Note: the PDK is modified. The flow below ran on IHP SG13G2 with a modified .lib file, in which the cells' delays, pin capacitances and power were randomly rescaled. The results are therefore not those of the original IHP SG13G2. The other PDK files (.lef, .gds, wire RC) are unchanged.

$ cat src/rtl/ccw_fetch.sv
// ccw_fetch: channel command word fetch/decode sequencer for the RH20/DMA20 channel.
//   Fetches CCWs through a req/ack memory port, follows jumps, and hands each
//   data-transfer CCW to the channel control stage as a descriptor.
//   Ports:
//     clk_ccw_h, crc_reset_l                 clock, async active-low reset
//     ch_start_h, ch_start_adr               start pulse and initial CCW address
//     ch_reset_intr_h                        synchronous abort to IDLE
//     ccw_mem_req_h/adr, ccw_mem_ack_h/err_h/data   CCW read port
//     ccw_ccwf_waiting_h, ccw_xfer_*         descriptor to control stage
//     ccl_ccwf_clr_h                         descriptor consumed
//     ccw_halt_h, ccw_err_h                  program ended normally / in error
//   Optional: define CCW_JUMP_LIMIT_EN to fault the 4th consecutive JUMP.
module ccw_fetch #(
   parameter int ADR_W = 22,
   parameter int WC_W  = 11
) (
   input  logic             clk_ccw_h,
   input  logic             crc_reset_l,
   input  logic             ch_start_h,
   input  logic [ADR_W-1:0] ch_start_adr,
   input  logic             ch_reset_intr_h,
   output logic             ccw_mem_req_h,
   output logic [ADR_W-1:0] ccw_mem_adr,
   input  logic             ccw_mem_ack_h,
   input  logic             ccw_mem_err_h,
   input  logic [35:0]      ccw_mem_data,
   output logic             ccw_ccwf_waiting_h,
   output logic [ADR_W-1:0] ccw_xfer_adr,
   output logic [WC_W-1:0]  ccw_xfer_wc,
   output logic             ccw_xfer_last_h,
   output logic             ccw_xfer_rev_h,
   input  logic             ccl_ccwf_clr_h,
   output logic             ccw_halt_h,
   output logic             ccw_err_h
);
   typedef enum logic [2:0] {S_IDLE, S_FETCH, S_XFER, S_HALT, S_ERR} state_t;
   state_t           state_q, state_d;
   logic [ADR_W-1:0] ptr_q, ptr_d, xadr_q, xadr_d;
   logic [WC_W-1:0]  xwc_q, xwc_d;
   logic             xlast_q, xlast_d, xrev_q, xrev_d;
   logic             req_q, req_d, wait_q, wait_d, halt_q, halt_d, err_q, err_d;
   logic             start_ok, ack_ok, is_data, is_jump, jump_stop;
   logic [WC_W-1:0]  f_wc;
   logic [ADR_W-1:0] f_adr;
   // PDP-10 bit numbering: CCW bit k lives at ccw_mem_data[35-k]
   assign is_data  = ccw_mem_data[35];
   assign is_jump  = ~ccw_mem_data[35] & ccw_mem_data[34];
   assign f_wc     = ccw_mem_data[32 -: WC_W];
   assign f_adr    = ccw_mem_data[ADR_W-1:0];
   assign start_ok = ch_start_h & ((state_q == S_IDLE) | (state_q == S_HALT));
   assign ack_ok   = (state_q == S_FETCH) & ccw_mem_ack_h & ~ccw_mem_err_h;
`ifdef CCW_JUMP_LIMIT_EN
   logic [2:0] jcnt_q, jcnt_d;
   assign jump_stop = (jcnt_q == 3'd3);
   always_comb
      jcnt_d = (ch_reset_intr_h | start_ok) ? 3'd0 :
               ack_ok ? (is_jump ? jcnt_q + 3'd1 : 3'd0) : jcnt_q;
   always_ff @(posedge clk_ccw_h or negedge crc_reset_l)
      if (!crc_reset_l) jcnt_q <= 3'd0;
      else              jcnt_q <= jcnt_d;
`else
   assign jump_stop = 1'b0;
`endif
   always_ff @(posedge clk_ccw_h or negedge crc_reset_l)
      if (!crc_reset_l) begin
         state_q <= S_IDLE;
         ptr_q   <= '0;
         xadr_q  <= '0;
         xwc_q   <= '0;
         xlast_q <= 1'b0;
         xrev_q  <= 1'b0;
         req_q   <= 1'b0;
         wait_q  <= 1'b0;
         halt_q  <= 1'b0;
         err_q   <= 1'b0;
      end else begin
         state_q <= state_d;
         ptr_q   <= ptr_d;
         xadr_q  <= xadr_d;
         xwc_q   <= xwc_d;
         xlast_q <= xlast_d;
         xrev_q  <= xrev_d;
         req_q   <= req_d;
         wait_q  <= wait_d;
         halt_q  <= halt_d;
         err_q   <= err_d;
      end
   always_comb begin
      state_d = state_q;
      ptr_d   = ptr_q;
      xadr_d  = xadr_q;
      xwc_d   = xwc_q;
      xlast_d = xlast_q;
      xrev_d  = xrev_q;
      case (state_q)
         S_IDLE, S_HALT:
            if (ch_start_h) begin
               ptr_d   = ch_start_adr;
               state_d = S_FETCH;
            end
         S_FETCH:
            if (ccw_mem_ack_h) begin
               if (ccw_mem_err_h) state_d = S_ERR;
               else if (is_jump) begin
                  // a faulted jump leaves the pointer on the JUMP itself
                  if (jump_stop) state_d = S_ERR;
                  else           ptr_d   = f_adr;
               end else if (!is_data) state_d = S_HALT;
               else begin
                  ptr_d = ptr_q + ADR_W'(1);
                  if (f_wc != '0) begin
                     xadr_d  = f_adr;
                     xwc_d   = f_wc;
                     xlast_d = ccw_mem_data[34];
                     xrev_d  = ccw_mem_data[33];
                     state_d = S_XFER;
                  end else state_d = ccw_mem_data[34] ? S_HALT : S_FETCH;
               end
            end
         S_XFER:
            if (ccl_ccwf_clr_h) state_d = xlast_q ? S_HALT : S_FETCH;
         default: state_d = state_q;
      endcase
      if (ch_reset_intr_h) begin
         state_d = S_IDLE;
         ptr_d   = '0;
         xadr_d  = '0;
         xwc_d   = '0;
         xlast_d = 1'b0;
         xrev_d  = 1'b0;
      end
   end
   always_comb begin
      req_d  = (state_d == S_FETCH);
      wait_d = (state_d == S_XFER);
      halt_d = (state_d == S_HALT);
      err_d  = (state_d == S_ERR);
   end
   assign ccw_mem_req_h      = req_q;
   assign ccw_mem_adr        = ptr_q;
   assign ccw_ccwf_waiting_h = wait_q;
   assign ccw_xfer_adr       = xadr_q;
   assign ccw_xfer_wc        = xwc_q;
   assign ccw_xfer_last_h    = xlast_q;
   assign ccw_xfer_rev_h     = xrev_q;
   assign ccw_halt_h         = halt_q;
   assign ccw_err_h          = err_q;
endmodule

$ cat config.mk
export PLATFORM = ihp-sg13g2
export DESIGN_NAME = ccw_fetch
export DESIGN_NICKNAME = d
export VERILOG_FILES = /design/src/rtl/ccw_fetch.sv
export SDC_FILE = /design/constraint.sdc
export NUM_CORES = 1
export LEC_CHECK = 0
export ABC_CLOCK_PERIOD_IN_PS = 1300
export BUFFER_PORTS_ARGS = -buffer_cell sg13g2_buf_2
export CORE_ASPECT_RATIO = 0.75
export CORE_MARGIN = 17
export CORE_UTILIZATION = 40
export CTS_CLUSTER_SIZE = 4
export DETAILED_ROUTE_END_ITERATION = 8
export GPL_ROUTABILITY_DRIVEN = 0
export LIB_FILES = /design/modified/sg13g2_stdcell_typ_1p20V_25C.lib
export PLACE_DENSITY = 0.65
export SLEW_MARGIN = 10
export SYNTH_ARGS = -nofsm -noshare
export SYNTH_HDL_FRONTEND = slang
export SYNTH_SLANG_ARGS = --single-unit
export TNS_END_PERCENT = 50
$ cat constraint.sdc
create_clock -name clk_ccw_h -period 1.3 [get_ports clk_ccw_h]
set_input_delay 0.26 -clock clk_ccw_h [delete_from_list [all_inputs] [get_ports clk_ccw_h]]
set_output_delay 0.26 -clock clk_ccw_h [all_outputs]
set_load 0.005 [all_outputs]
$ cat ihp-sg13g2_excerpts/config.mk
# From ihp-sg13g2/config.mk (excerpt)
# The design's config.mk overrides what is set with ?=.
export DONT_USE_CELLS += \
sg13g2_lgcp_1 \
sg13g2_sighold \
sg13g2_slgcp_1 \
sg13g2_dfrbp_2
export IO_PLACER_V ?= Metal2
export IO_PLACER_H ?= Metal3
export MIN_ROUTING_LAYER    ?= Metal2
export MAX_ROUTING_LAYER    ?= Metal5
$ cat ihp-sg13g2_excerpts/tech.lef
# From ihp-sg13g2/lef/sg13g2_tech.lef (excerpt)
LAYER Metal1
  TYPE ROUTING ;
  DIRECTION HORIZONTAL ;
  PITCH 0.42 ;
  WIDTH 0.16 ;
END Metal1
LAYER Metal2
  TYPE ROUTING ;
  DIRECTION VERTICAL ;
  PITCH 0.48 ;
  WIDTH 0.20 ;
END Metal2
LAYER Metal3
  TYPE ROUTING ;
  DIRECTION HORIZONTAL ;
  PITCH 0.42 ;
  WIDTH 0.20 ;
END Metal3
LAYER Metal4
  TYPE ROUTING ;
  DIRECTION VERTICAL ;
  PITCH 0.48 ;
  WIDTH 0.20 ;
END Metal4
LAYER Metal5
  TYPE ROUTING ;
  DIRECTION HORIZONTAL ;
  PITCH 0.42 ;
  WIDTH 0.20 ;
END Metal5
# From ihp-sg13g2/lef/sg13g2_stdcell.lef (excerpt)
SITE CoreSite
  CLASS CORE ;
  SIZE 0.48 BY 3.78 ;
END CoreSite
$ cat ihp-sg13g2_excerpts/setRC.tcl
# From ihp-sg13g2/setRC.tcl (excerpt)
# Resistance in kohm and capacitance in pF, per um of wire. Final timing uses extracted values instead.
set_layer_rc -layer Metal2 -resistance 2.53519E-03 -capacitance 1.69121E-04
set_layer_rc -layer Metal3 -resistance 1.54329E-03 -capacitance 1.82832E-04
set_layer_rc -layer Metal4 -resistance 6.31424E-04 -capacitance 1.66454E-04
set_layer_rc -layer Metal5 -resistance 6.84051E-04 -capacitance 8.57431E-05
set_wire_rc -signal -resistance 2.07259E-03 -capacitance 1.73072E-04
set_wire_rc -clock -resistance 2.48603E-03 -capacitance 1.44812E-04
$ cat ihp-sg13g2_excerpts/modified/cells.lib
/* modified .lib (not the original values) */
/* Excerpt of the modified library that the flow read. It holds, for a selection of cell families,
   the type with the most total area after synthesis of the first run. It also covers part of the
   worst setup path after synthesis of the first run. Delay tables are given for some arcs of that
   path, cut to the rows and columns near its slews and loads. Where several tables fit an arc's
   edges, the slowest sets its delay; tables that set no delay on this path are left out. The other
   tables are samples, cut to their first index points. Other cells, attributes and tables are
   omitted. */
/* /design/modified/sg13g2_stdcell_typ_1p20V_25C.lib (modified) */
library (sg13g2_stdcell_typ_1p20V_25C) {
  delay_model : table_lookup;
  capacitive_load_unit (1,pf);
  leakage_power_unit : "1pW";
  time_unit : "1ns";
  voltage_unit : "1V";
  nom_voltage : 1.2;
  power_lut_template (POWER_7x7ds1) {
    variable_1 : input_transition_time;
    variable_2 : total_output_net_capacitance;
  }
  lu_table_template (TIMING_DELAY_7x7ds1) {
    variable_1 : input_net_transition;
    variable_2 : total_output_net_capacitance;
  }
  power_lut_template (passive_POWER_7x1ds1) {
    variable_1 : input_transition_time;
  }
  cell (sg13g2_a21o_1) {
    area : 12.7008;
    pin (X) {
      direction : "output";
      function : "((A1*A2)+B1)";
      max_capacitance : 0.3;
      timing () {
        related_pin : "A2";
        timing_sense : positive_unate;
        timing_type : combinational;
        when : "!B1";
        cell_rise (TIMING_DELAY_7x7ds1) {
          index_1 ("0.0186, 0.0966, 0.174");
          index_2 ("0.001, 0.0234");
          values ( \
            "0.0677527, 0.124222", \
            "0.0943288, 0.151138", \
            "0.113737, 0.171422" \
          );
        }
      }
    }
    pin (A1) {
      direction : "input";
      capacitance : 0.00301651;
      rise_capacitance : 0.00300808;
      fall_capacitance : 0.00302496;
    }
    pin (A2) {
      direction : "input";
      capacitance : 0.00311615;
      rise_capacitance : 0.00316504;
      fall_capacitance : 0.00306724;
    }
    pin (B1) {
      direction : "input";
      capacitance : 0.00292111;
      rise_capacitance : 0.00299252;
      fall_capacitance : 0.00284971;
    }
  }
  cell (sg13g2_a21oi_1) {
    area : 9.072;
    cell_leakage_power : 157.978;
    pin (Y) {
      direction : "output";
      function : "!((A1*A2)+B1)";
      max_capacitance : 0.3;
      internal_power () {
        related_pin : "B1";
        rise_power (POWER_7x7ds1) {
          index_1 ("0.0186, 0.0966");
          index_2 ("0.001, 0.0234, 0.039");
          values ( \
            "0.00167563, 0.00200996, 0.00197912", \
            "0.00163122, 0.00182401, 0.00185989" \
          );
        }
      }
    }
    pin (A1) {
      direction : "input";
      capacitance : 0.00334545;
      rise_capacitance : 0.00331437;
      fall_capacitance : 0.00337653;
    }
    pin (A2) {
      direction : "input";
      capacitance : 0.00338493;
      rise_capacitance : 0.00343636;
      fall_capacitance : 0.00333351;
    }
    pin (B1) {
      direction : "input";
      capacitance : 0.0031949;
      rise_capacitance : 0.00327317;
      fall_capacitance : 0.00311665;
    }
  }
  cell (sg13g2_and3_1) {
    area : 12.7008;
    cell_leakage_power : 171.595;
    pin (X) {
      direction : "output";
      function : "(A*B*C)";
      max_capacitance : 0.3;
      timing () {
        related_pin : "C";
        timing_sense : positive_unate;
        timing_type : combinational;
        cell_rise (TIMING_DELAY_7x7ds1) {
          index_1 ("0.0966, 0.174, 0.3294");
          index_2 ("0.001, 0.0234, 0.039");
          values ( \
            "0.14784, 0.232972, 0.282261", \
            "0.171112, 0.257878, 0.307449", \
            "0.206618, 0.296729, 0.346301" \
          );
        }
      }
    }
    pin (A) {
      direction : "input";
      capacitance : 0.00296679;
      rise_capacitance : 0.00295846;
      fall_capacitance : 0.00297511;
    }
    pin (B) {
      direction : "input";
      capacitance : 0.00294186;
      rise_capacitance : 0.00299114;
      fall_capacitance : 0.00289258;
    }
    pin (C) {
      direction : "input";
      capacitance : 0.0029513;
      rise_capacitance : 0.00301463;
      fall_capacitance : 0.00288797;
    }
  }
  cell (sg13g2_buf_1) {
    area : 7.2576;
    cell_leakage_power : 201.88;
    pin (X) {
      direction : "output";
      function : "A";
      max_capacitance : 0.3;
      timing () {
        related_pin : "A";
        timing_sense : positive_unate;
        timing_type : combinational;
        cell_rise (TIMING_DELAY_7x7ds1) {
          index_1 ("0.0186, 0.0966, 0.174");
          index_2 ("0.001, 0.0234");
          values ( \
            "0.0347906, 0.0807205", \
            "0.058082, 0.10446", \
            "0.0726516, 0.119545" \
          );
        }
      }
    }
    pin (A) {
      direction : "input";
      capacitance : 0.00226339;
      rise_capacitance : 0.00229273;
      fall_capacitance : 0.00223405;
    }
  }
  cell (sg13g2_dfrbpq_1) {
    area : 48.9888;
    cell_leakage_power : 1041.45;
    pin (Q) {
      direction : "output";
      function : "IQ";
      max_capacitance : 0.3;
      timing () {
        related_pin : "CLK";
        timing_sense : non_unate;
        timing_type : rising_edge;
        cell_rise (TIMING_DELAY_7x7ds1) {
          index_1 ("0.0186, 0.0966");
          index_2 ("0.0234, 0.039");
          values ( \
            "0.175029, 0.209249", \
            "0.205165, 0.239476" \
          );
        }
      }
    }
    pin (CLK) {
      direction : "input";
      capacitance : 0.0026035;
      rise_capacitance : 0.00279119;
      fall_capacitance : 0.00238453;
      internal_power () {
        rise_power (passive_POWER_7x1ds1) {
          index_1 ("0.0186, 0.0966");
          values ( \
            "0.00695948, 0.00671611" \
          );
        }
      }
    }
    pin (D) {
      direction : "input";
      capacitance : 0.00133444;
      rise_capacitance : 0.00132496;
      fall_capacitance : 0.00134394;
    }
    pin (RESET_B) {
      direction : "input";
      capacitance : 0.00478146;
      rise_capacitance : 0.00479079;
      fall_capacitance : 0.00477368;
    }
    ff (IQ,IQN) {
      clear : "RESET_B'";
      clocked_on : "CLK";
      next_state : "D";
    }
  }
  cell (sg13g2_inv_1) {
    area : 5.4432;
    cell_leakage_power : 77.4939;
    pin (Y) {
      direction : "output";
      function : "!(A)";
      max_capacitance : 0.3;
      timing () {
        related_pin : "A";
        timing_sense : negative_unate;
        timing_type : combinational;
        cell_rise (TIMING_DELAY_7x7ds1) {
          index_1 ("0.0186, 0.0966, 0.174");
          index_2 ("0.001, 0.0234");
          values ( \
            "0.0265285, 0.109517", \
            "0.0513851, 0.164319", \
            "0.0638025, 0.207729" \
          );
        }
      }
    }
    pin (A) {
      direction : "input";
      capacitance : 0.00324022;
      rise_capacitance : 0.0032987;
      fall_capacitance : 0.00318175;
    }
  }
  cell (sg13g2_mux2_1) {
    area : 18.144;
    cell_leakage_power : 519.775;
    pin (X) {
      direction : "output";
      function : "(!S*A0)+(S*A1)";
      max_capacitance : 0.3;
      timing () {
        related_pin : "A0";
        timing_sense : positive_unate;
        timing_type : combinational;
        cell_rise (TIMING_DELAY_7x7ds1) {
          index_1 ("0.0186, 0.0966, 0.174");
          index_2 ("0.001, 0.0234, 0.039");
          values ( \
            "0.0940926, 0.1782, 0.231068", \
            "0.136389, 0.220893, 0.273875", \
            "0.165171, 0.250739, 0.303891" \
          );
        }
      }
    }
    pin (A0) {
      direction : "input";
      capacitance : 0.00333666;
      rise_capacitance : 0.00338761;
      fall_capacitance : 0.0032857;
    }
    pin (A1) {
      direction : "input";
      capacitance : 0.00346153;
      rise_capacitance : 0.00351228;
      fall_capacitance : 0.00341078;
    }
    pin (S) {
      direction : "input";
      capacitance : 0.00606037;
      rise_capacitance : 0.00611591;
      fall_capacitance : 0.00600484;
    }
  }
  cell (sg13g2_nand2_1) {
    area : 7.2576;
    cell_leakage_power : 110.494;
    pin (Y) {
      direction : "output";
      function : "!(A*B)";
      max_capacitance : 0.3;
      internal_power () {
        related_pin : "B";
        rise_power (POWER_7x7ds1) {
          index_1 ("0.0186, 0.0966, 0.174");
          index_2 ("0.001, 0.0234");
          values ( \
            "0.00186061, 0.00200133", \
            "0.0017151, 0.00187149", \
            "0.00182606, 0.00181267" \
          );
        }
      }
    }
    pin (A) {
      direction : "input";
      capacitance : 0.00256848;
      rise_capacitance : 0.0026056;
      fall_capacitance : 0.00253136;
    }
    pin (B) {
      direction : "input";
      capacitance : 0.00265053;
      rise_capacitance : 0.00275547;
      fall_capacitance : 0.00254558;
    }
  }
  cell (sg13g2_nand4_1) {
    area : 10.8864;
    pin (Y) {
      direction : "output";
      function : "!(A*B*C*D)";
      max_capacitance : 0.3;
      timing () {
        related_pin : "B";
        timing_sense : negative_unate;
        timing_type : combinational;
        cell_fall (TIMING_DELAY_7x7ds1) {
          index_1 ("0.0186, 0.0966");
          index_2 ("0.001, 0.0234");
          values ( \
            "0.0683743, 0.23923", \
            "0.0932203, 0.269976" \
          );
        }
      }
    }
    pin (A) {
      direction : "input";
      capacitance : 0.00255522;
      rise_capacitance : 0.0025832;
      fall_capacitance : 0.00252723;
    }
    pin (B) {
      direction : "input";
      capacitance : 0.0026792;
      rise_capacitance : 0.00276521;
      fall_capacitance : 0.00259318;
    }
    pin (C) {
      direction : "input";
      capacitance : 0.00269587;
      rise_capacitance : 0.00279319;
      fall_capacitance : 0.00259855;
    }
    pin (D) {
      direction : "input";
      capacitance : 0.00266941;
      rise_capacitance : 0.00277793;
      fall_capacitance : 0.0025609;
    }
  }
  cell (sg13g2_nor2_1) {
    area : 7.2576;
    cell_leakage_power : 112.776;
    pin (Y) {
      direction : "output";
      function : "!(A+B)";
      max_capacitance : 0.3;
    }
    pin (A) {
      direction : "input";
      capacitance : 0.00319271;
      rise_capacitance : 0.00316279;
      fall_capacitance : 0.00322264;
    }
    pin (B) {
      direction : "input";
      capacitance : 0.00306501;
      rise_capacitance : 0.00314241;
      fall_capacitance : 0.00298761;
    }
  }
  cell (sg13g2_nor4_2) {
    area : 21.7728;
    pin (Y) {
      direction : "output";
      function : "!(A+B+C+D)";
      max_capacitance : 0.6;
      timing () {
        related_pin : "A";
        timing_sense : negative_unate;
        timing_type : combinational;
        cell_rise (TIMING_DELAY_7x7ds1) {
          index_1 ("0.174, 0.3294, 0.6408");
          index_2 ("0.001, 0.0468, 0.078");
          values ( \
            "0.124184, 0.34964, 0.499694", \
            "0.142509, 0.377439, 0.527984", \
            "0.163811, 0.424157, 0.579509" \
          );
        }
      }
    }
    pin (A) {
      direction : "input";
      capacitance : 0.00604682;
      rise_capacitance : 0.00597697;
      fall_capacitance : 0.00611667;
    }
    pin (B) {
      direction : "input";
      capacitance : 0.00600302;
      rise_capacitance : 0.0059848;
      fall_capacitance : 0.00602122;
    }
    pin (C) {
      direction : "input";
      capacitance : 0.00595566;
      rise_capacitance : 0.00598516;
      fall_capacitance : 0.00592617;
    }
    pin (D) {
      direction : "input";
      capacitance : 0.00581067;
      rise_capacitance : 0.00600461;
      fall_capacitance : 0.00561672;
    }
  }
  cell (sg13g2_o21ai_1) {
    area : 9.072;
    cell_leakage_power : 268.477;
    pin (Y) {
      direction : "output";
      function : "!((A1+A2)*B1)";
      max_capacitance : 0.3;
      timing () {
        related_pin : "A1";
        timing_sense : negative_unate;
        timing_type : combinational;
        cell_rise (TIMING_DELAY_7x7ds1) {
          index_1 ("0.0186, 0.0966");
          index_2 ("0.001, 0.0234, 0.039");
          values ( \
            "0.0761993, 0.254935, 0.377322", \
            "0.108697, 0.291876, 0.414586" \
          );
        }
      }
    }
    pin (A1) {
      direction : "input";
      capacitance : 0.0032704;
      rise_capacitance : 0.00336025;
      fall_capacitance : 0.00318055;
    }
    pin (A2) {
      direction : "input";
      capacitance : 0.00324038;
      rise_capacitance : 0.00342171;
      fall_capacitance : 0.00305905;
    }
    pin (B1) {
      direction : "input";
      capacitance : 0.00311334;
      rise_capacitance : 0.00320063;
      fall_capacitance : 0.00302605;
    }
  }
  cell (sg13g2_or3_1) {
    area : 12.7008;
    cell_leakage_power : 290.177;
    pin (X) {
      direction : "output";
      function : "(A+B+C)";
      max_capacitance : 0.3;
      timing () {
        related_pin : "A";
        timing_sense : positive_unate;
        timing_type : combinational;
        cell_rise (TIMING_DELAY_7x7ds1) {
          index_1 ("0.0186, 0.0966");
          index_2 ("0.001, 0.0234, 0.039");
          values ( \
            "0.0581008, 0.118977, 0.158316", \
            "0.0948978, 0.156129, 0.195432" \
          );
        }
      }
    }
    pin (A) {
      direction : "input";
      capacitance : 0.00217915;
      rise_capacitance : 0.00218804;
      fall_capacitance : 0.00217027;
    }
    pin (B) {
      direction : "input";
      capacitance : 0.00212321;
      rise_capacitance : 0.00215408;
      fall_capacitance : 0.00209234;
    }
    pin (C) {
      direction : "input";
      capacitance : 0.00201859;
      rise_capacitance : 0.00209949;
      fall_capacitance : 0.0019377;
    }
  }
  cell (sg13g2_xnor2_1) {
    area : 14.5152;
    cell_leakage_power : 453.807;
    pin (Y) {
      direction : "output";
      function : "!(A^B)";
      max_capacitance : 0.3;
      timing () {
        related_pin : "A";
        timing_sense : non_unate;
        timing_type : combinational;
        cell_rise (TIMING_DELAY_7x7ds1) {
          index_1 ("0.0186, 0.0966");
          index_2 ("0.001, 0.0234, 0.039");
          values ( \
            "0.0375333, 0.128626, 0.190679", \
            "0.0565371, 0.150822, 0.213127" \
          );
        }
      }
    }
    pin (A) {
      direction : "input";
      capacitance : 0.00505961;
      rise_capacitance : 0.00508948;
      fall_capacitance : 0.00502974;
    }
    pin (B) {
      direction : "input";
      capacitance : 0.00457948;
      rise_capacitance : 0.00459865;
      fall_capacitance : 0.00456031;
    }
  }
}
The following results are with the modified .lib, not the original.
Word level (Yosys, flattened, before mapping)
Index checks and enable logic that the tools add are counted.

Flip-flop bits (word level): 64. Logic and storage cells: 82. Input bits: 65.

Add/subtract/negate cells: 1. Bitwise logic cells: 2. Equal/unequal tests: 13. Reduce and logical (&&, ||, !) cells: 10. Multiplexer cells: 46.

Operators by type and width (count): $mux 22 (13); $mux 11 (7); $pmux 22 s2 (1); $add 22x1->22 const B (1); $mux 3 (6); $mux 1 (14); $eq 3x2->1 const B (4); $reduce_bool 11->1 (1); $ne 3x3->1 const B (3); $pmux 3 s3 (1); $mux 2 (4); $reduce_bool 2->1 (4); $eq 3x1->1 const B (2); $reduce_and 6->1 (1); $reduce_and 5->1 (1); $ne 2x2->1 const B (2); $ne 4x4->1 const B (1); $eq 3x3->1 const B (1); $logic_not 3->1 (1); $reduce_bool 3->1 (1); $reduce_or 2->1 (1); $and 1x1->1 (1); $not 1->1 (1).

Logic depth before layout (Yosys ltp)
Gate-level depths: netlist of the first run.

Word-level depth: 9. Depth in mapped cells: 8.

Least setup slack after synthesis of the first run
Ideal clock, no wire load.

Path kind: register -> register. From: register ptr_q[1], in the netlist ccw_mem_adr[1]. To: register ptr_q[21], in the netlist ccw_mem_adr[21]. Path buffers: 0. Setup time: 96 ps. Arrival time: 1074 ps. Period minus slack after synthesis: 1170 ps. Required time: 1204 ps. Stages on the path, launching flop included: 6. Path slack: 130 ps. Cell sequence: dfrbpq_1 > nand4_1 > nor4_2 > and3_1 > a21o_1 > and4_1.

Cells in the longest elaborated chain, start to end: 7.

RTL lines: start, declared (line 38) `logic [ADR_W-1:0] ptr_q, ptr_d, xadr_q, xadr_d;`; start signal, assigned (line 78) `ptr_q <= ptr_d;`; $add 22x1->22 (line 110) `ptr_d = ptr_q + ADR_W'(1);`; $mux 22 (line 108) `end else if (!is_data) state_d = S_HALT;`; $mux 22 (line 104) `else if (is_jump) begin`; $mux 22 (line 103) `if (ccw_mem_err_h) state_d = S_ERR;`; $mux 22 (line 102) `if (ccw_mem_ack_h) begin`; $pmux 22 s2 (line 95) `case (state_q)`; $mux 22 (line 124) `if (ch_reset_intr_h) begin`.

No other way between the ends. The select of a mux whose other input is x is not followed. A chain may end at the register's enable or synchronous reset.

Final worst setup path of the first run
From: register ptr_q[0], in the netlist ccw_mem_adr[0]. To: register ptr_q[21], in the netlist ccw_mem_adr[21].

Same word-level chain as after synthesis.

The excerpt's cells in the synthesized netlist of the first run
Instances and area: dfrbpq_1 (count 64, area 3135.3 µm²); nand2_1 (count 89, area 645.9 µm²); a21oi_1 (count 61, area 553.4 µm²); o21ai_1 (count 21, area 190.5 µm²); buf_1 (count 25, area 181.4 µm²); nor2_1 (count 24, area 174.2 µm²); nand4_1 (count 12, area 130.6 µm²); and3_1 (count 9, area 114.3 µm²); inv_1 (count 18, area 98.0 µm²); a21o_1 (count 6, area 76.2 µm²); mux2_1 (count 4, area 72.6 µm²); xnor2_1 (count 5, area 72.6 µm²); or3_1 (count 3, area 38.1 µm²); nor4_2 (count 1, area 21.8 µm²); types not in the excerpt (14) (count 92, area 990.4 µm²); total (count 434, area 6495.2 µm²).

Cell delays on the worst setup path before layout of the first run
Ideal clock, no wire load.

Path kind: register -> register. Launch clock arrival: 0.0000 ns.

Arcs: dfrbpq_1 (arc CLK -> Q, edges rise -> rise, slew at the input 0.0000 ns, fanout 7, output load 0.0243 pF, cell delay 0.1698 ns); nand4_1 (arc B -> Y, edges rise -> fall, slew at the input 0.0844 ns, fanout 4, output load 0.0145 pF, cell delay 0.1950 ns); nor4_2 (arc A -> Y, edges fall -> rise, slew at the input 0.1879 ns, fanout 8, output load 0.0263 pF, cell delay 0.2506 ns); and3_1 (arc C -> X, edges rise -> rise, slew at the input 0.2326 ns, fanout 3, output load 0.0106 pF, cell delay 0.2221 ns); a21o_1 (arc A2 -> X, edges rise -> rise, slew at the input 0.0712 ns, fanout 1, output load 0.0030 pF, cell delay 0.0906 ns); and4_1 (arc B -> X, edges rise -> rise, slew at the input 0.0234 ns, fanout 1, output load 0.0013 pF, cell delay 0.1463 ns).

Arrival time: 1.0744 ns. Required time: 1.2042 ns. Path slack: 0.1298 ns.

The following results are with the modified .lib, not the original.
==> results.md, run 1 <==
- Outcome: complete, but fails checks
- Failing checks: fanout limit
- Synthesis-stage register bit count: 64
- Syn Inst Count: between 400 and 500
- Longest Clk Path Bufs: 2
- Slew Viols, Final: 0
- Cts repair resizes: 0
- Critical path's top delay family: simple AND/OR/NAND/NOR gates
- Commonest non-fill, non-tap cell in the layout: buf_2
- Slowest CP cell: and3_1
- CORE AREA: 15500 um2
- Largest stage delay, worst path: approximately 210 ps
- Fillers: 850
- Starting density of the core: a little over two fifths
- Num CTS Buffers: 17
- Largest net degree at the start of global routing: 17
- Synth area leader: dfrbpq_1
- First-pass GRT wire length: 28.1 mm
- Syn_nets: 499
- Crit path max fanout: 8
- Post-Place Cell Area: 8000 um2
- Most frequent cells in the layout: buf_2, nand2_1, dfrbpq_1
- Area growth, synth to finish: 34.7%
- Worst skew pair latency: ~200 ps
- CP arrival: around 1200 ps
- Synth unique cells: 28
- Die height: between 100 and 150 um
- # IOs: 126
- Avg Inst Size Synth: 15.0 um2
- Minimum clock period: 1150 ps
- CP endpoint kind: register
- Final core occ: 56.5%
- Kind of critical path: register to register
- 1st-iter DRT viols: 264
- DRT Pass-1 Iters: 4
- H-tree depth: 4
- Initial antenna violation count: 0
- Final Cycle Share: between 80% and 90%
- Pwr/cell area: 469 nW/um2
- Hold/Removal Path Class: input pin to register
- Synth top area share: roughly half
- Worst-Margin Slew: 216 ps
- Hold_buf cts: 0
- TritonCTS clock tree: built
- Diode count: 0
- Final setup TNS: 0 ps
- Slew HR: 91.4%
- Port-buffer cells: 125
- Synth top area cells: dfrbpq_1, nand2_1, a21oi_1, o21ai_1, buf_1
- Post-DP HPWL: 14.7 mm
- Post-CTS setup buffers: 0
- Hold Fails Final Rpt: 0
- Detailed-route wire length per cell: 29.2 um
- GR Overflow Total: 0
- Tapcell Cnt: 0
- Worst Skew: 8.15 ps
- Netlist Area Pre-Place: 6500 um2
- CP startpoint kind: register
- RSZ-0062 raised after global routing: false
- Sequential element share of the synthesized area: 48.3%
- Die X: between 150 and 200 um
- CP Data Required Time: ~1400 ps
- Max frequency: 0.873 GHz
- Fin nets: 685
- WL final: 18.0 mm
- Vias in the first global route: 4071
- Total GRT Usage: 9.45%
- Final setup violation count: 0
- Via/cell ratio: 6.14
- Final Cell Area: 8750 um2
- Rows: 28
- Pins over their fanout limit: 1
- Die area: 26200 um2
- Max-cap violations: 0
- Register clock-pin slew on the reported worst setup and hold paths: 20 ps
- Proportion of layout cells with a drive suffix above 1: 24.6%
- Clock sinks: 64
- # DRC: 0
- Antenna Nets Post-Route: 0
- Pwr Total: about 4.1 mW
- Maximum vdd ir drop: 31100 uV
- Vias: 3795
- CP cell instances: nand4_1, buf_1, nor4_2, and3_1, a21o_1, and4_1
- Root Driver: buf_8
- Pleak: 943 nW
- Syn. warnings: 1
- Bufs and invs on worst path: 1
worst register-to-register path: stages, from the launching register on:
cell and delay, ps:
dfrbpq_1 200, nand4_1 130, buf_1 100, nor4_2 140
and3_1 210, a21o_1 100, and4_1 150
per-stage QoR:
step | hold slack [ps] | std cells | worst slack [ps]
3_5_place_dp | 231 | 601 | 37.6
3_3_place_gp | 228 | 600 | 72.2
6_report | 205 | 618 | 155
5_1_grt | 190 | 618 | 44.1
4_1_cts | 191 | 618 | 136
2_1_floorplan | 227 | 434 | 130
cells by family after synthesis:
kind of cell	synth area share, %
and+or+nand+nor	27.7
DFF	48.3
xor gates and xnor gates	1.79
buffers and inverters	4.44
AOI/OAI and AO/OA	16.6
muxes	1.12
where the power goes:
group,internal [mW],switching [mW]
Clock,1.08,0.707
Combinational,0.163,0.311
Sequential,1.77,0.0758
metal layers:
metal	wire, um	vias up	GRT usage [%]
Metal5	85	-	0
Metal4	490	4	0
Metal3	9110	99	17.2
Metal2	8350	1748	20.9
Metal1	-	1944	-
path summary, 6_finish.rpt:
| path | to | cells past startpoint | slack [ps] | start |
|---|---|---|---|---|
| max | ccw_mem_adr[21]$_DFFE_PN0P_ | 6 | 150 | ccw_mem_adr[0]$_DFFE_PN0P_ |
| min | ccw_xfer_rev_h$_DFFE_PN0P_ | 3 | 200 | ccw_mem_data[33] |
| max reg2reg | ccw_mem_adr[21]$_DFFE_PN0P_ | 6 | 150 | ccw_mem_adr[0]$_DFFE_PN0P_ |
| min reg2reg | ccw_xfer_adr[21]$_DFFE_PN0P_ | 2 | 230 | ccw_xfer_adr[21]$_DFFE_PN0P_ |
| max in group asynchronous | ccw_mem_adr[14]$_DFFE_PN0P_ | 3 | 710 | crc_reset_l |
| min in group asynchronous | ccw_ccwf_waiting_h$_DFF_PN0_ | 1 | 210 | crc_reset_l |
cells in the mapped netlist:
library cell / count
and4_1: 7
nand3b_1: 1
nand2_1: 89
and3_1: 9
buf_2: 1
xor2_1: 3
dfrbpq_1: 64
nand4_1: 12
a221oi_1: 12
and2_1: 8
nand2b_1: 4
a21oi_1: 61
or2_2: 1
inv_1: 18
a21o_1: 6
nor4_1: 9
nor3_1: 9
a22oi_1: 8
xnor2_1: 5
or3_1: 3
o21ai_1: 21
nand3_1: 18
nor2_1: 24
nor4_2: 1
mux2_1: 4
nor2b_1: 7
or2_1: 4
buf_1: 25
flip-flops by register name, summed over array words and instances (netlist names):
signal / cells
ccw_xfer_adr: 22
ccw_mem_adr: 22
ccw_xfer_last_h: 1
ccw_ccwf_waiting_h: 1
ccw_err_h: 1
ccw_halt_h: 1
state_q: 3
ccw_mem_req_h: 1
ccw_xfer_wc: 11
ccw_xfer_rev_h: 1
final cells by class:
cell class	count	area, um2	area share, %
clock buffers	17	749	8.56
inverters	18	98.0	1.12
multi-input cells	326	3070	35.1
flip-flops and latches	64	3140	35.8
repair buffers	193	1700	19.4
Power figures use the tool's default switching activity.
==> inputs of run 2 (changes only) <==
--- a/config.mk
+++ b/config.mk
@@ -13,8 +13,11 @@
 export CTS_CLUSTER_SIZE = 4
 export DETAILED_ROUTE_END_ITERATION = 8
 export GPL_ROUTABILITY_DRIVEN = 0
+export HOLD_SLACK_MARGIN = 0.05
 export LIB_FILES = /design/modified/sg13g2_stdcell_typ_1p20V_25C.lib
+export MAX_ROUTING_LAYER = Metal4
 export PLACE_DENSITY = 0.65
+export SETUP_SLACK_MARGIN = 0.2
 export SLEW_MARGIN = 10
 export SYNTH_ARGS = -nofsm -noshare
 export SYNTH_HDL_FRONTEND = slang
The following results are with the modified .lib, not the original.
==> run 2 against run 1 <==
- the run still ends with fanout limit unresolved
- die area is the same
- setup slack improved by 60 ps
- non-clock buffer count increased by 7
- fmax grew 5.5%
- largest cell class unchanged
- worst hold slack better by 2.3 ps
- utilization rose by 0.87 points
- final area grew 1.5%
- first-iteration DRC count decreased by 7.6%
- combinational power increased by 2%
- power up 2.0%
- clock-buffer cell count grew 11
==> results.md, run 2 (same netlist as run 1, synthesis figures left out) <==
- Commonest non-fill, non-tap cell in the layout: buf_2
- # DRC: 0
- Grt peak-use layer: Metal2
- Final Cell Area: 8890 um2
- Outcome: complete, but fails checks
- Longest Clk Path Bufs: 2
- Placed insts: 596
- Final Cycle Share: 83.5%
- Critical path's most frequent cell: nand4_1
- Clock sinks: 64
- Area growth, synth to finish: 36.8%
- Vias in the first global route: approximately 4000
- Post-DP HPWL: 14.5 mm
- Hold Fails Final Rpt: 0
- RSZ-0062 raised after global routing: true
- Metal2 track demand over resource: between 20% and 30%
- CP startpoint kind: register
- Slowest CP cell: and3_2
- Die X: 181 um
- CP endpoint kind: register
- Worst Skew: 3.12 ps
- CP arrival: 1180 ps
- Post-Place Cell Area: 7910 um2
- Largest stage delay, worst path: 210 ps
- Crit path max fanout: 7
- 1st-iter DRT viols: 244
- Final non-filler cell total: between 600 and 700
- Register clock-pin slew on the reported worst setup and hold paths: 20 ps
- CORE AREA: 15500 um2
- Final setup TNS: 0 ps
- H-tree depth: 4
- Max-cap violations: 0
- Hold Path End: ccw_xfer_wc[9]$_DFFE_PN0P_
- Root Driver: buf_8
- Proportion of layout cells with a drive suffix above 1: 27.4%
- Antenna Nets Post-Route: 0
- Minimum clock period: 1080 ps
- Hold Startpoint: ccw_mem_data[31]
- CP cell instances: nand4_1, buf_2, nor4_2, and3_2, nand4_1, and4_1
- Rows: 28
- Slew HR: 92.0%
- Worst-Margin Slew: around 200 ps
- Pwr/cell area: 471 nW/um2
- Pleak: 916 nW
- Hold Path Depth: 3
- Failing checks: fanout limit
- TritonCTS clock tree: built
- WL final: 18.0 mm
- Vias: 3866
- Fin nets: approximately 690
- Metal4 Use GR: 0.0513%
- Hold/Removal Path Class: input pin to register
- Final setup violation count: 0
- Metal3 Track Usage GR: about 16%
- GR Overflow Total: 0
- Largest net degree at the start of global routing: 17
- Final core occ: between 50% and 60%
- Die area: 26200 um2
- Num CTS Buffers: 17
- Reg2reg path depth: 6
- Hold_buf cts: 0
- Die height: 144 um
- Kind of critical path: register to register
- Worst skew pair latency: 190 ps
- Most frequent cells in the layout: buf_2, nand2_1, buf_1
- R2R Path End: ccw_mem_adr[21]$_DFFE_PN0P_
- Port-buffer cells: 125
- Via/cell ratio: 6.08
- Fillers: 872
- Pins over their fanout limit: 1
- Starting density of the core: 41.9%
- DRT Pass-1 Iters: 4
- Sequential Area: 3150 um2
- Reg-to-reg startpoint: ccw_mem_adr[1]$_DFFE_PN0P_
- CP startpoint: ccw_mem_adr[1]$_DFFE_PN0P_
- Detailed-route wire length per cell: 28.3 um
- Pwr Total: 4.19 mW
- # IOs: roughly 130
- Register-to-Register Setup Slack: approximately 220 ps
- Slew Viols, Final: 0
- Initial antenna violation count: 0
- CP Data Required Time: 1400 ps
- Area of the multi-input gates: 3100 um2
- Diode count: 0
- Max frequency: 0.922 GHz
- First-pass GRT wire length: about 27 mm
- Maximum vdd ir drop: 5070 uV
- Total GRT Usage: 12.9%
- Tapcell Cnt: 0
[run 2: cell types whose count changed in the layout (fill, tap and decap cells not counted), moves of 2 or more]
cell	previous run	this run
and3_1	9	7
and3_2	0	2
dfrbpq_2	0	9
buf_2	128	136
dfrbpq_1	64	55
buf_8	4	1
buf_1	60	74
[run 2: timing repair]
action | 4_1_cts | 5_1_grt
pin swaps | 0 | 11
setup endpoints to repair | 37 | 55
gates resized for setup | 3 | 17
setup buffers | 0 | 12
[run 2: power breakdown]
part	total, mW	switching [mW]	internal (mW)
Sequential	1.85	0.0771	1.77
Combinational	0.482	0.314	0.167
Clock	1.85	0.720	1.13
Total	4.19	1.11	3.07
[run 2: worst max-delay path by stage]
stage / endpoint / slack (ps)
after CTS: ccw_mem_adr[21]$_DFFE_PN0P_ / 200
after floorplan: ccw_mem_adr[21]$_DFFE_PN0P_ / 180
after detailed placement: ccw_xfer_adr[1]$_DFFE_PN0P_ / 80
after global placement: ccw_halt_h$_DFF_PN0_ / 80
final: ccw_mem_adr[21]$_DFFE_PN0P_ / 220
after global routing: ccw_mem_adr[21]$_DFFE_PN0P_ / 160
[run 2: final cells by class]
cell class | count | area share [%]
Inverter | 18 | 1.12
Timing Repair Buffer | 200 | 19.2
Sequential cell | 64 | 35.5
Multi-Input combinational cell | 326 | 34.9
Clock buffer | 28 | 9.33
[run 2: through the flow]
stage               setup slack [ps]  hold WS [ps]
floorplan                        180           224
global placement                83.4           227
detailed placement              75.9           232
CTS                              200           187
global route                     158           194
finish                           215           207
[run 2: critical path, delay by kind of cell, from the launching register on]
kind / cells / cell delay, ps
buf+inv: 1 / 80
flops: 1 / 170
simple gates: 5 / 740
[run 2: metal layers]
layer   wire length, um  share of wire, %  up-vias
Metal2             8920                50     1798
Metal3             8580                48       96
Metal1                -                 -     1972
Metal5                0                 0        -
Metal4              487               2.7        0
